`config.mk`:
```
export PLATFORM = ihp-sg13g2
export DESIGN_NAME = ccu_cmd_parser
export DESIGN_NICKNAME = d
export VERILOG_FILES = /design/src/rtl/ccu_cmd_parser.sv
export SDC_FILE = /design/constraint.sdc
export NUM_CORES = 1
export LEC_CHECK = 0
export ABC_AREA = 1
export BUFFER_PORTS_ARGS = -buffer_cell sg13g2_buf_2
export CAP_MARGIN = 15
export CORE_MARGIN = 22
export CORE_UTILIZATION = 30
export CTS_BUF_LIST = sg13g2_buf_4 sg13g2_buf_8 sg13g2_buf_16
export CTS_CLUSTER_DIAMETER = 60
export CTS_CLUSTER_SIZE = 8
export DETAILED_ROUTE_END_ITERATION = 8
export PLACE_DENSITY = 0.49
export SYNTH_ARGS = -nofsm -noshare
export SYNTH_HDL_FRONTEND = slang
export SYNTH_SLANG_ARGS = --single-unit
```
`constraint.sdc`:
```
create_clock -name axis_aclk -period 1.7 [get_ports axis_aclk]
set_input_delay 0.255 -clock axis_aclk [delete_from_list [all_inputs] [get_ports axis_aclk]]
set_output_delay 0.255 -clock axis_aclk [all_outputs]
set_load 0.01 [all_outputs]
```
`src/rtl/ccu_cmd_parser.sv`:
```
// Command-frame parser on the CCU side of the SPI receive path.
// Hunts for SYNC, parses CMD/LEN/payload/XOR checksum and holds commands.
module ccu_cmd_parser #(
  parameter int         PAYLOAD_MAX = 16,
  parameter logic [7:0] SYNC_BYTE   = 8'hA5,
  parameter int         AW          = $clog2(PAYLOAD_MAX)
) (
  input  logic          axis_aclk,
  input  logic          axis_areset,
  input  logic [7:0]    s_axis_tdata,
  input  logic          s_axis_tvalid,
  output logic          s_axis_tready,
  input  logic          s_axis_tlast,
  output logic          cmd_valid,
  input  logic          cmd_ready,
  output logic [7:0]    cmd_op,
  output logic [7:0]    cmd_len,
  input  logic [AW-1:0] cmd_rd_addr,
  output logic [7:0]    cmd_rd_data,
  output logic          err_chk,
  output logic          err_len,
  output logic          err_frame,
  output logic [15:0]   frame_ok_cnt,
  output logic [15:0]   frame_err_cnt
);

  localparam logic [2:0] S_HUNT = 3'd0;
  localparam logic [2:0] S_CMD  = 3'd1;
  localparam logic [2:0] S_LEN  = 3'd2;
  localparam logic [2:0] S_PAY  = 3'd3;
  localparam logic [2:0] S_CHK  = 3'd4;
  localparam logic [2:0] S_HOLD = 3'd5;
  localparam logic [2:0] S_DISC = 3'd6;

  localparam logic [8:0] LEN_MAX = 9'(PAYLOAD_MAX);

  logic [2:0] state;
  logic [7:0] chk_acc;
  logic [7:0] idx;
  logic [7:0] idx_nxt;
  logic [7:0] op_q;
  logic [7:0] len_q;
  logic [7:0] mem [PAYLOAD_MAX];
  logic       take;
  logic       in_body;

  assign s_axis_tready = (state != S_HOLD) && !axis_areset;
  assign take          = s_axis_tvalid && s_axis_tready;
  assign cmd_valid     = (state == S_HOLD);
  assign cmd_op        = op_q;
  assign cmd_len       = len_q;
  assign idx_nxt       = idx + 8'd1;
  assign in_body       = (state == S_CMD) || (state == S_LEN)
                      || (state == S_PAY);

  // Truncated payload bytes are never written.
  always_ff @(posedge axis_aclk) begin
    if (take && state == S_PAY && !s_axis_tlast)
      mem[idx[AW-1:0]] <= s_axis_tdata;
  end

  always_ff @(posedge axis_aclk or posedge axis_areset) begin
    if (axis_areset) begin
      state         <= S_HUNT;
      chk_acc       <= 8'd0;
      idx           <= 8'd0;
      op_q          <= 8'd0;
      len_q         <= 8'd0;
      cmd_rd_data   <= 8'd0;
      err_chk       <= 1'b0;
      err_len       <= 1'b0;
      err_frame     <= 1'b0;
      frame_ok_cnt  <= 16'd0;
      frame_err_cnt <= 16'd0;
    end else begin
      err_chk     <= 1'b0;
      err_len     <= 1'b0;
      err_frame   <= 1'b0;
      cmd_rd_data <= mem[cmd_rd_addr];
      if (state == S_HOLD) begin
        if (cmd_ready)
          state <= S_HUNT;
      end else if (take) begin
        if (in_body && s_axis_tlast) begin
          err_frame     <= 1'b1;
          frame_err_cnt <= frame_err_cnt + 16'd1;
          state         <= S_HUNT;
        end else begin
          case (state)
            S_HUNT: begin
              if (s_axis_tdata == SYNC_BYTE)
                state <= S_CMD;
            end
            S_CMD: begin
              op_q    <= s_axis_tdata;
              chk_acc <= s_axis_tdata;
              state   <= S_LEN;
            end
            S_LEN: begin
              chk_acc <= chk_acc ^ s_axis_tdata;
              len_q   <= s_axis_tdata;
              idx     <= 8'd0;
              if ({1'b0, s_axis_tdata} > LEN_MAX) begin
                err_len       <= 1'b1;
                frame_err_cnt <= frame_err_cnt + 16'd1;
                state         <= S_DISC;
              end else if (s_axis_tdata == 8'd0) begin
                state <= S_CHK;
              end else begin
                state <= S_PAY;
              end
            end
            S_PAY: begin
              chk_acc <= chk_acc ^ s_axis_tdata;
              idx     <= idx_nxt;
              if (idx_nxt == len_q)
                state <= S_CHK;
            end
            S_CHK: begin
              if (s_axis_tdata == chk_acc) begin
                frame_ok_cnt <= frame_ok_cnt + 16'd1;
                state        <= S_HOLD;
              end else begin
                err_chk       <= 1'b1;
                frame_err_cnt <= frame_err_cnt + 16'd1;
                state         <= S_HUNT;
              end
            end
            S_DISC: begin
              if (s_axis_tlast)
                state <= S_HUNT;
            end
            default: state <= S_HUNT;
          endcase
        end
      end
    end
  end

endmodule
```
==> results of run 1 <==
-- cell usage after synthesis (all sizes together) --
master | n | share of area, %
nor4 | 5 | 0.36
buf | 70 | 3.4
xnor2 | 19 | 1.5
nor3 | 17 | 1.1
and3 | 1 | 0.070
and2 | 3 | 0.15
nor2b | 7 | 0.37
a22oi | 1 | 0.060
xor2 | 19 | 1.5
dfrbpq | 206 | 56
nand4 | 7 | 0.42
o21ai | 191 | 9.6
a21oi | 82 | 4.1
nand3b | 1 | 0.070
nand2 | 234 | 9.8
nor2 | 66 | 2.8
inv | 100 | 3.1
nand3 | 82 | 4.1
nand2b | 31 | 1.6
tiehi | 1 | 0.040
-- worst max-delay path by stage --
stage	cells past startpoint	endpoint	slack (ns)	startpoint
final	13	mem[5][5]$_DFFE_PP_	0.16	state[0]$_DFFE_PP0P_
after global routing	10	frame_err_cnt[15]$_DFFE_PP0P_	0.0002	state[0]$_DFFE_PP0P_
after CTS	13	mem[5][5]$_DFFE_PP_	0.14	state[0]$_DFFE_PP0P_
after detailed placement	12	frame_ok_cnt[2]$_DFFE_PP0P_	0.09	s_axis_tdata[1]
after global placement	12	frame_ok_cnt[2]$_DFFE_PP0P_	0.13	s_axis_tdata[1]
after floorplan	13	mem[13][0]$_DFFE_PP_	0.35	state[0]$_DFFE_PP0P_
-- metrics by stage --
step | hold slack [ns] | worst slack, ns | utilization [%]
global route | 0.245 | 0.000160 | 37.2
floorplan | 0.266 | 0.347 | -
global placement | 0.275 | 0.125 | 34.0
detailed placement | 0.279 | 0.0933 | 34.0
CTS | 0.240 | 0.145 | 37.2
finish | 0.274 | 0.160 | 37.2
-- area by class of cell --
type                       instances  area (µm²)
inverter                         100         562
sequential                       206       10100
fill                            3811       37200
timing repair buffer             211        1760
tie                              128         929
clock inverter                    10        68.9
multi-input combinational        766        6790
clock buffer                      48        1850
-- state kept, by name (all words and copies together), names as in the netlist --
signal         flops
cmd_len            8
frame_ok_cnt      16
cmd_rd_data        8
cmd_op             8
chk_acc            8
err_len            1
idx                8
state              3
mem              128
frame_err_cnt     16
err_frame          1
err_chk            1
-- routing by layer --
layer   global-route usage, %  vias to the layer above  part of all wire (%)
Metal3                   10.4                       49                    47
Metal2                   13.6                     3658                    52
Metal5                      0                        -                     0
Metal4                 0.0308                        0                  0.77
Metal1                      -                     4421                     -
-- logic make-up (layout without fill, tap and decap cells) --
logic type / after synthesis / in the layout / share of synthesized area [%]
other cells: 1 / 128 / 0.0402
buf+inv: 170 / 369 / 6.47
flops: 206 / 206 / 55.9
compound gates: 274 / 274 / 13.8
xor+xnor: 38 / 38 / 3.05
simple gates: 454 / 454 / 20.8
-- power by group --
| part | internal, mW | switching (mW) |
|---|---|---|
| Combinational | 0.540 | 0.867 |
| Clock | 3.48 | 1.64 |
| Sequential | 7.17 | 0.240 |
| Total | 11.2 | 2.75 |
-- worst max-delay path, cell delays in order, from the launching register on --
cell      delay [ns]
dfrbpq_1        0.24
inv_4           0.04
nor2_2          0.04
nand2_2         0.04
inv_4           0.04
nor2_2          0.06
nand2_2         0.10
inv_4           0.05
nand2_2         0.13
nor3_2          0.09
buf_2           0.14
nand2_2         0.12
buf_1           0.18
o21ai_1         0.12
-- cell usage in the layout, fill, tap and decap left out --
cell type / n
nor2_1: 60
and2_1: 3
tiehi: 128
nor4_1: 4
inv_1: 100
nand3b_1: 1
xnor2_1: 19
nor2b_2: 1
nand2b_1: 31
nand4_1: 7
a21oi_1: 82
buf_8: 17
a22oi_1: 1
buf_16: 33
buf_4: 3
inv_4: 4
nor2b_1: 6
buf_2: 94
nand3_1: 82
o21ai_1: 191
nor3_2: 5
nor4_2: 1
and3_1: 1
dfrbpq_1: 206
nor3_1: 12
xor2_1: 19
nand2_1: 214
nand2_2: 20
nor2_2: 6
inv_2: 6
buf_1: 112
==> run_results.csv, run 1 <==
group,metric,value,unit
final_layout,final_area,22000,µm²
worst_hold_path,hold_path_class,"in -> reg",
route,wl,37900,µm
timing,fin_skew,0.00995,ns
route,wl_per_cell,25.8,µm
worst_setup_path,crit_fanout,8,
worst_setup_path,worstSetupEndpointType,"flop",
outcome,status,"finished, final reports clean",
floorplanning,tapCellCount,0,
timing,drv_fanout,0,
pwr,p_leak,2430,nW
route,drc,0,
global_routing,grt_max_degree,9,
route,metal4_length,293,µm
place,place_congestion,0.496,
worst_hold_path,min_from,"s_axis_tlast",
yosys,synth_cell_type_count,29,
timing,worst_pin_slew,0.390,ns
worst_setup_path,r2r-end,"mem[5][5]$_DFFE_PP_",
floorplanning,num_io_pins,78,
worst_hold_path,holdPathStages,4,
worst_setup_path,reg2reg_depth,13,
floorplanning,dieArea,83700,µm²
cts,htreeDepth,3,
pwr,ir_worst_vdd,0.0162,V
floorplanning,die_x,289,µm
route,viasPerCell,5.53,
place,dp_hpwl,29200,µm
route,dr.pass1.iters,4,
timing,period_minus_slack,1.54,ns
yosys,syn-instance-count,1143,
cts,cts.sinks,206,
global_routing,grt_use_total,5.95,%
worst_setup_path,r2r-start,"state[0]$_DFFE_PP0P_",
route,wl_metal3,17800,µm
cts,cts_hold_buf,0,
cts,cts_setup_buffers,0,
cts,clk_latency,0.29,ns
worst_setup_path,cp.arrival,1.69,ns
worst_hold_path,min_to,"chk_acc[7]$_DFFE_PP0P_",
yosys,ys_ff_latch,206,
route,vias,8128,
yosys,yosysWarningCount,1,
yosys,ys_seq_area_share,55.9,%
timing,final_hold_viol_count,0,
timing,fmax,0.649,GHz
place,place_area,20100,µm²
worst_setup_path,critPathKind,"reg -> reg",
floorplanning,start_util,30.5,%
timing,rsz0062_at_grt,"no",
worst_setup_path,startpoint_type,"flop",
floorplanning,die-height,289,µm
final_layout,layoutNonFillerInstCount,1469,
final_layout,diodes,0,
route,ant_nets,0,
cts,root_buffer,"buf_8",
yosys,syn-cell-area,18100,µm²
route,metal2Wirelength,19800,µm
pwr,power,13.9,mW
floorplanning,core_area,59200,µm²
final_layout,nets,1470,
final_layout,drive_above_1_share,12.9,%
place,placed_cells,1411,
worst_setup_path,r2r_slack,0.16,ns
final_layout,area_growth,22.1,%
timing,relSlewSlack,84.5,%
floorplanning,row_count,64,
timing,setup_viol,0,
pwr,power_density,632,nW/µm²
timing,finalMaxSlewViolations,0,
yosys,avgSynthCellArea,15.8,µm²
cts,post_cts_resized,0,
job,maxCapViolations,0,
global_routing,antenna_found_initial,0,
cts,clkSlewWorstSetupHoldPaths,0.02,ns
cts,numCtsBuffers,40,
cts,cts_tree,"built",
global_routing,grt_pass1_wl,57900,µm
cts,clk_path_buf_depth,3,
worst_setup_path,cp.required,1.85,ns
timing,post-route-period-util,90.6,%
timing,setup_tns,0,ns
route,drt-initial-drc-count,240,
global_routing,grt_pass1_vias,8505,
place,port_buffers,77,
global_routing,overflow,0,
No activity file was read; power rests on OpenSTA's default activity.
==> run 2: changes to the inputs <==
--- a/config.mk
+++ b/config.mk
@@ -14,7 +14,7 @@
 export CTS_CLUSTER_DIAMETER = 60
 export CTS_CLUSTER_SIZE = 8
 export DETAILED_ROUTE_END_ITERATION = 8
-export PLACE_DENSITY = 0.49
+export PLACE_DENSITY = 0.48
 export SYNTH_ARGS = -nofsm -noshare
 export SYNTH_HDL_FRONTEND = slang
 export SYNTH_SLANG_ARGS = --single-unit
==> run 2 against run 1 <==
Effect of this change:
- combinational power about the same
- worst setup slack lost 0.0096 ns
- non-clock buffer count is 6 higher
- critical path depth fell by 3
- register-to-register slack barely moved
- largest power group unchanged
==> run_results.csv, run 2 (synthesis gave the netlist of run 1 again) <==
group,metric,value,unit
floorplanning,row_count,64,
worst_setup_path,path_delay_family,"simple AND/OR/NAND/NOR gates",
route,drc,0,
cts,root_buffer,"buf_8",
final_layout,final_area,22000,µm²
global_routing,grt_pass1_vias,8313,
pwr,p_leak,2420,nW
global_routing,grt_max_degree,9,
floorplanning,dieArea,83700,µm²
timing,fin_ws,0.151,ns
pwr,power_density,623,nW/µm²
global_routing,antenna_found_initial,0,
timing,post-route-period-util,91.1,%
timing,fmax,0.645,GHz
route,dr.pass1.iters,4,
timing,period_minus_slack,1.55,ns
final_layout,diodes,0,
timing,final_hold_viol_count,0,
worst_setup_path,critPathKind,"reg -> reg",
worst_setup_path,cp.required,1.87,ns
place,port_buffers,77,
worst_setup_path,worstSetupEndpointType,"flop",
global_routing,overflow,0,
worst_setup_path,reg2reg_depth,10,
cts,clkSlewWorstSetupHoldPaths,0.02,ns
final_layout,final_cell_mix,"214 x nand2_1, 206 x dfrbpq_1, 191 x o21ai_1",
worst_setup_path,startpoint_type,"flop",
worst_setup_path,r2r-start,"state[0]$_DFFE_PP0P_",
place,place_area,20100,µm²
final_layout,area_growth,22.0,%
cts,htreeDepth,3,
worst_setup_path,crit_buf_inv,2,
final_layout,largest_register_ff_count,128,
outcome,status,"finished, final reports clean",
worst_setup_path,cp.depth,10,
route,viasPerCell,5.49,
worst_setup_path,slowest_delay,0.23,ns
floorplanning,die_x,289,µm
floorplanning,die-height,289,µm
timing,setup_tns,0,ns
worst_setup_path,crit_path_end,"frame_err_cnt[15]$_DFFE_PP0P_",
worst_setup_path,crit_fanout,7,
final_layout,final_common_cell,"nand2_1",
worst_setup_path,r2r_slack,0.15,ns
place,dp_hpwl,29800,µm
worst_setup_path,r2r-end,"frame_err_cnt[15]$_DFFE_PP0P_",
cts,cts.sinks,206,
final_layout,drive_above_1_share,12.9,%
floorplanning,num_io_pins,78,
worst_setup_path,cp.arrival,1.72,ns
cts,clk_path_buf_depth,3,
cts,cts_tree,"built",
worst_setup_path,path_cells,"nor2_1, nand2_1, inv_1, nor3_1, nor2_1, nand3_1, buf_1, nor3_1, nand3_1, nand2_1",
cts,numCtsBuffers,39,
global_routing,grt_use_total,5.97,%
floorplanning,core_area,59200,µm²
global_routing,grt_pass1_wl,57900,µm
final_layout,n_fill_cell,3845,
floorplanning,start_util,30.5,%
floorplanning,tapCellCount,0,
timing,setup_viol,0,
place,place_congestion,0.495,
timing,rsz0062_at_grt,"no",
worst_hold_path,hold_path_class,"in -> reg",
timing,holdWs,0.223,ns
timing,relSlewSlack,86.5,%
timing,fin_skew,0.00838,ns
timing,drv_fanout,0,
place,dp_slack,0.104,ns
timing,worst_pin_slew,0.338,ns
pwr,ir_worst_vdd,0.0101,V
route,vias,8099,
final_layout,nets,1475,
route,ant_nets,0,
worst_setup_path,critPathLaunch,"state[0]$_DFFE_PP0P_",
job,maxCapViolations,0,
route,wl,38200,µm
timing,finalMaxSlewViolations,0,
route,wl_per_cell,25.9,µm
worst_setup_path,cpMaxStageDelayCell,"dfrbpq_1",
cts,clk_latency,0.29,ns
route,drt-initial-drc-count,295,
[run 2: power by group]
group	internal, mW	total, mW	switching [mW]
sequential	7.17	7.40	0.235
clock	3.28	4.88	1.60
combinational	0.551	1.43	0.878
[run 2: final cells by class]
| cell class | instances | area (µm²) | share of cell area [%] |
|---|---|---|---|
| sequential | 206 | 10100 | 45.8 |
| inverter | 100 | 562 | 2.55 |
| timing repair buffer | 217 | 1830 | 8.31 |
| multi-input combinational | 766 | 6790 | 30.8 |
| clock buffer | 44 | 1730 | 7.87 |
| clock inverter | 14 | 96.2 | 0.436 |
| tie | 128 | 929 | 4.22 |
[run 2: timing repair]
action | 4_1_cts | 5_1_grt
endpoints found under the setup margin | 0 | 28
hold buffers | 0 | 0
gates resized for setup | 0 | 0
setup buffers | 0 | 5
[run 2: per-layer routing]
layer / vias to the layer above / part of all wire [%] / routed length [µm] / GRT usage, %
Metal1: 4435 / - / - / -
Metal2: 3589 / 51 / 19400 / 13.5
Metal4: 0 / 1.7 / 664 / 0
Metal5: - / 0 / 0 / 0
Metal3: 75 / 47 / 18100 / 10.6
[run 2: worst min path at each step]
stage | startpoint | endpoint | slack (ns) | depth (start not counted)
after CTS | s_axis_tdata[6] | cmd_len[6]$_DFFE_PP0P_ | 0.19 | 3
after floorplan | mem[0][7]$_DFFE_PP_ | mem[0][7]$_DFFE_PP_ | 0.27 | 2
after detailed placement | mem[14][3]$_DFFE_PP_ | mem[14][3]$_DFFE_PP_ | 0.28 | 2
after global routing | s_axis_tdata[6] | cmd_len[6]$_DFFE_PP0P_ | 0.21 | 3
after global placement | mem[14][3]$_DFFE_PP_ | mem[14][3]$_DFFE_PP_ | 0.28 | 2
final | cmd_rd_addr[3] | cmd_rd_data[4]$_DFF_PP0_ | 0.22 | 2
[run 2: through the flow]
step / power [mW] / util (%) / std cells
floorplan: 8.34 / - / 1270
global placement: 8.91 / 34.0 / 1412
detailed placement: 8.90 / 34.0 / 1412
CTS: 13.8 / 37.1 / 1470
global route: 14.2 / 37.2 / 1475
finish: 13.7 / 37.2 / 1475
==> run 3: changes to the inputs <==
--- a/config.mk
+++ b/config.mk
@@ -5,7 +5,6 @@
 export SDC_FILE = /design/constraint.sdc
 export NUM_CORES = 1
 export LEC_CHECK = 0
-export ABC_AREA = 1
 export BUFFER_PORTS_ARGS = -buffer_cell sg13g2_buf_2
 export CAP_MARGIN = 15
 export CORE_MARGIN = 22
@@ -14,7 +13,7 @@
 export CTS_CLUSTER_DIAMETER = 60
 export CTS_CLUSTER_SIZE = 8
 export DETAILED_ROUTE_END_ITERATION = 8
-export PLACE_DENSITY = 0.48
+export PLACE_DENSITY = 0.46
 export SYNTH_ARGS = -nofsm -noshare
 export SYNTH_HDL_FRONTEND = slang
 export SYNTH_SLANG_ARGS = --single-unit
==> constraint.sdc (replaced) <==
create_clock -name axis_aclk -period 1.6 [get_ports axis_aclk]
set_input_delay 0.24 -clock axis_aclk [delete_from_list [all_inputs] [get_ports axis_aclk]]
set_output_delay 0.24 -clock axis_aclk [all_outputs]
set_load 0.01 [all_outputs]
==> run 3 against run 2 <==
Effect of this change:
- via count is 23% lower
- total power is 6.4% higher
- global-route usage is 0.45 points lower
- non-clock buffer count is 27 lower
- fmax is 8.3% higher
- synthesized cell count is 32% lower
- cell area is 0.81% lower
- register-to-register slack better by 0.02 ns
- sequential power is 5.8% higher
- routed wire length is 9.3% lower
- core utilization is 0.23 points lower
- critical endpoint is now frame_ok_cnt[15]$_DFFE_PP0P_
- highest routed layer unchanged
==> run_results.csv, run 3 <==
group,metric,value,unit
timing,fin_skew,0.00553,ns
timing,post-route-period-util,89.4,%
yosys,synth_largest_area_cell,"dfrbpq_1",
cts,clkSlewWorstSetupHoldPaths,0.02,ns
worst_setup_path,critPathKind,"reg -> reg",
global_routing,grt_max_degree,9,
pwr,power_switching,2.71,mW
timing,rsz0062_at_grt,"yes",
pwr,power_frac_comb,9.5,%
global_routing,grt_pass1_wl,52100,µm
route,dr.pass1.iters,4,
pwr,power_density,668,nW/µm²
yosys,syn-cell-area,18000,µm²
place,dp_slack,-0.0701,ns
worst_hold_path,hold_path_class,"in -> reg",
pwr,p_leak,2470,nW
yosys,synth_top_area_share,56.2,%
pwr,p_int,11.9,mW
final_layout,largest_register_ff_count,128,
cts,htreeDepth,3,
global_routing,grt_pass1_vias,6905,
floorplanning,die_x,289,µm
pwr,switching_share,18.5,%
timing,period_minus_slack,1.43,ns
worst_setup_path,crit_fanout,4,
route,drc,0,
yosys,syn-instance-count,773,
place,dp_hpwl,26300,µm
timing,finalMaxSlewViolations,0,
worst_setup_path,cp.arrival,1.61,ns
route,vias,6197,
final_layout,final_common_cell,"dfrbpq_1",
global_routing,overflow,0,
yosys,post-synth-top-count-cell,"dfrbpq_1",
worst_setup_path,r2r-end,"frame_ok_cnt[15]$_DFFE_PP0P_",
worst_hold_path,holdPathStages,3,
place,place_congestion,0.506,
yosys,synth_top_cells_by_count,"206 x dfrbpq_1, 141 x mux2_1, 49 x buf_1",
final_layout,seqCellArea,10100,µm²
final_layout,final_cell_mix,"206 x dfrbpq_1, 141 x mux2_1, 128 x tiehi",
floorplanning,core_area,59100,µm²
place,port_buffers,77,
pwr,seqPwrFrac,53.7,%
final_layout,nets,1073,
cts,post_cts_resized,0,
cts,cts_hold_buf,0,
floorplanning,num_io_pins,78,
cts,clk_latency,0.29,ns
route,drt-initial-drc-count,240,
cts,root_buffer,"buf_8",
global_routing,antenna_found_initial,0,
final_layout,drive_above_1_share,15.7,%
pwr,ir_worst_vdd,0.00949,V
global_routing,grt_use_total,5.52,%
final_layout,area_growth,21.7,%
cts,cts_tree,"built",
route,viasPerCell,5.79,
timing,setup_tns,0,ns
route,wl,34700,µm
global_routing,busiest_layer,"Metal2",
timing,worst_pin_slew,0.298,ns
job,maxCapViolations,0,
yosys,synth_ff_type,"dfrbpq_1",
worst_setup_path,r2r-start,"chk_acc[6]$_DFFE_PP0P_",
yosys,yosys-top-cells-area,"dfrbpq_1 56%, mux2_1 14%, mux4_1 8.5%",
final_layout,diodes,0,
worst_hold_path,min_from,"s_axis_tvalid",
timing,final_hold_viol_count,0,
outcome,status,"finished, final reports clean",
yosys,avgSynthCellArea,23.2,µm²
pwr,power,14.6,mW
yosys,ys_seq_area_share,56.2,%
global_routing,metal3_usage,10.4,%
floorplanning,dieArea,83300,µm²
cts,numCtsBuffers,40,
global_routing,use_metal4,0,%
worst_setup_path,cp.required,1.78,ns
floorplanning,start_util,30.4,%
yosys,synth_cell_type_count,34,
yosys,ys_ff_latch,206,
pwr,clockPowerShare,36.8,%
yosys,yosysWarningCount,1,
global_routing,grtUsagemetal2,11.8,%
timing,fin_ws,0.169,ns
cts,cts.sinks,206,
cts,clk_path_buf_depth,3,
timing,relSlewSlack,88.1,%
route,wl_per_cell,32.4,µm
worst_setup_path,startpoint_type,"flop",
route,ant_nets,0,
timing,setup_viol,0,
floorplanning,die-height,289,µm
timing,fmax,0.699,GHz
timing,drv_fanout,0,
floorplanning,row_count,64,
final_layout,n_fill_cell,3631,
cts,cts_setup_buffers,0,
worst_setup_path,r2r_slack,0.17,ns
floorplanning,tapCellCount,0,
worst_setup_path,worstSetupEndpointType,"flop",
worst_hold_path,min_to,"err_frame$_DFF_PP0_",
final_layout,multi_input_area,6950,µm²
worst_setup_path,reg2reg_depth,7,
[run 3: cell count changes after synthesis, sizes merged, moves of 11 or more]
cell and change:
nand2 -187, nor2 -43, nand2b -11, inv -73, mux4 +40, a21oi -76, o21ai -156, mux2 +141
nand3 -62, xnor2 +16
[run 3: power by group through the flow]
| stage | Sequential, mW | Combinational (mW) | Clock (mW) |
|---|---|---|---|
| floorplan | 7.82 | 0.937 | 0 |
| global placement | 7.90 | 1.40 | 0 |
| detailed placement | 7.89 | 1.39 | 0 |
| CTS | 7.84 | 1.40 | 5.47 |
| global route | 7.88 | 1.53 | 5.67 |
| finish | 7.83 | 1.38 | 5.38 |
[run 3: through the flow]
stage	utilization [%]	area (µm²)	hold WS (ns)	instances
after floorplan	-	18900	0.281	900
after global placement	33.7	19900	0.274	1012
after detailed placement	33.8	20000	0.270	1013
after CTS	37.0	21800	0.149	1070
after global routing	37.0	21900	0.145	1071
final	37.0	21900	0.181	1071
[run 3: worst max-delay path by stage]
stage | to | from | cells after the start
3_3_place_gp | frame_err_cnt[15]$_DFFE_PP0P_ | s_axis_tdata[0] | 8
5_1_grt | mem[8][1]$_DFFE_PP_ | state[2]$_DFFE_PP0P_ | 8
3_5_place_dp | frame_err_cnt[15]$_DFFE_PP0P_ | s_axis_tdata[0] | 8
6_report | frame_ok_cnt[15]$_DFFE_PP0P_ | chk_acc[6]$_DFFE_PP0P_ | 7
4_1_cts | frame_err_cnt[15]$_DFFE_PP0P_ | state[2]$_DFFE_PP0P_ | 7
2_1_floorplan | frame_ok_cnt[15]$_DFFE_PP0P_ | s_axis_tdata[2] | 8
[run 3: cell families after synthesis]
kind of cell,after synthesis,share of synthesized area (%)
buf+inv,103,5.10
flops,206,56.2
other cells,1,0.0404
mux,181,22.7
compound gates,58,3.23
simple gates,176,8.84
xor+xnor,48,3.88
[run 3: area by class of cell]
class / instances / share of cell area [%]
Clock buffer: 47 / 8.36
Tie cell: 128 / 4.25
Clock inverter: 10 / 0.282
Inverter: 27 / 0.681
Sequential cell: 206 / 46.2
Timing Repair Buffer: 190 / 8.46
Multi-Input combinational cell: 463 / 31.8
[run 3: per-layer routing]
metal	wire length (µm)	part of all wire (%)	vias to the layer above
Metal1	-	-	3369
Metal2	16300	47	2810
Metal3	18300	53	18
Metal4	61	0.18	0
Metal5	0	0	-
[run 3: worst max-delay path, cell delays in order (launching register included)]
cell	delay (ns)
dfrbpq_1	0.22
xnor2_1	0.11
nand4_1	0.14
buf_2	0.15
or4_1	0.26
nor3_2	0.16
nand4_1	0.16
xnor2_1	0.11
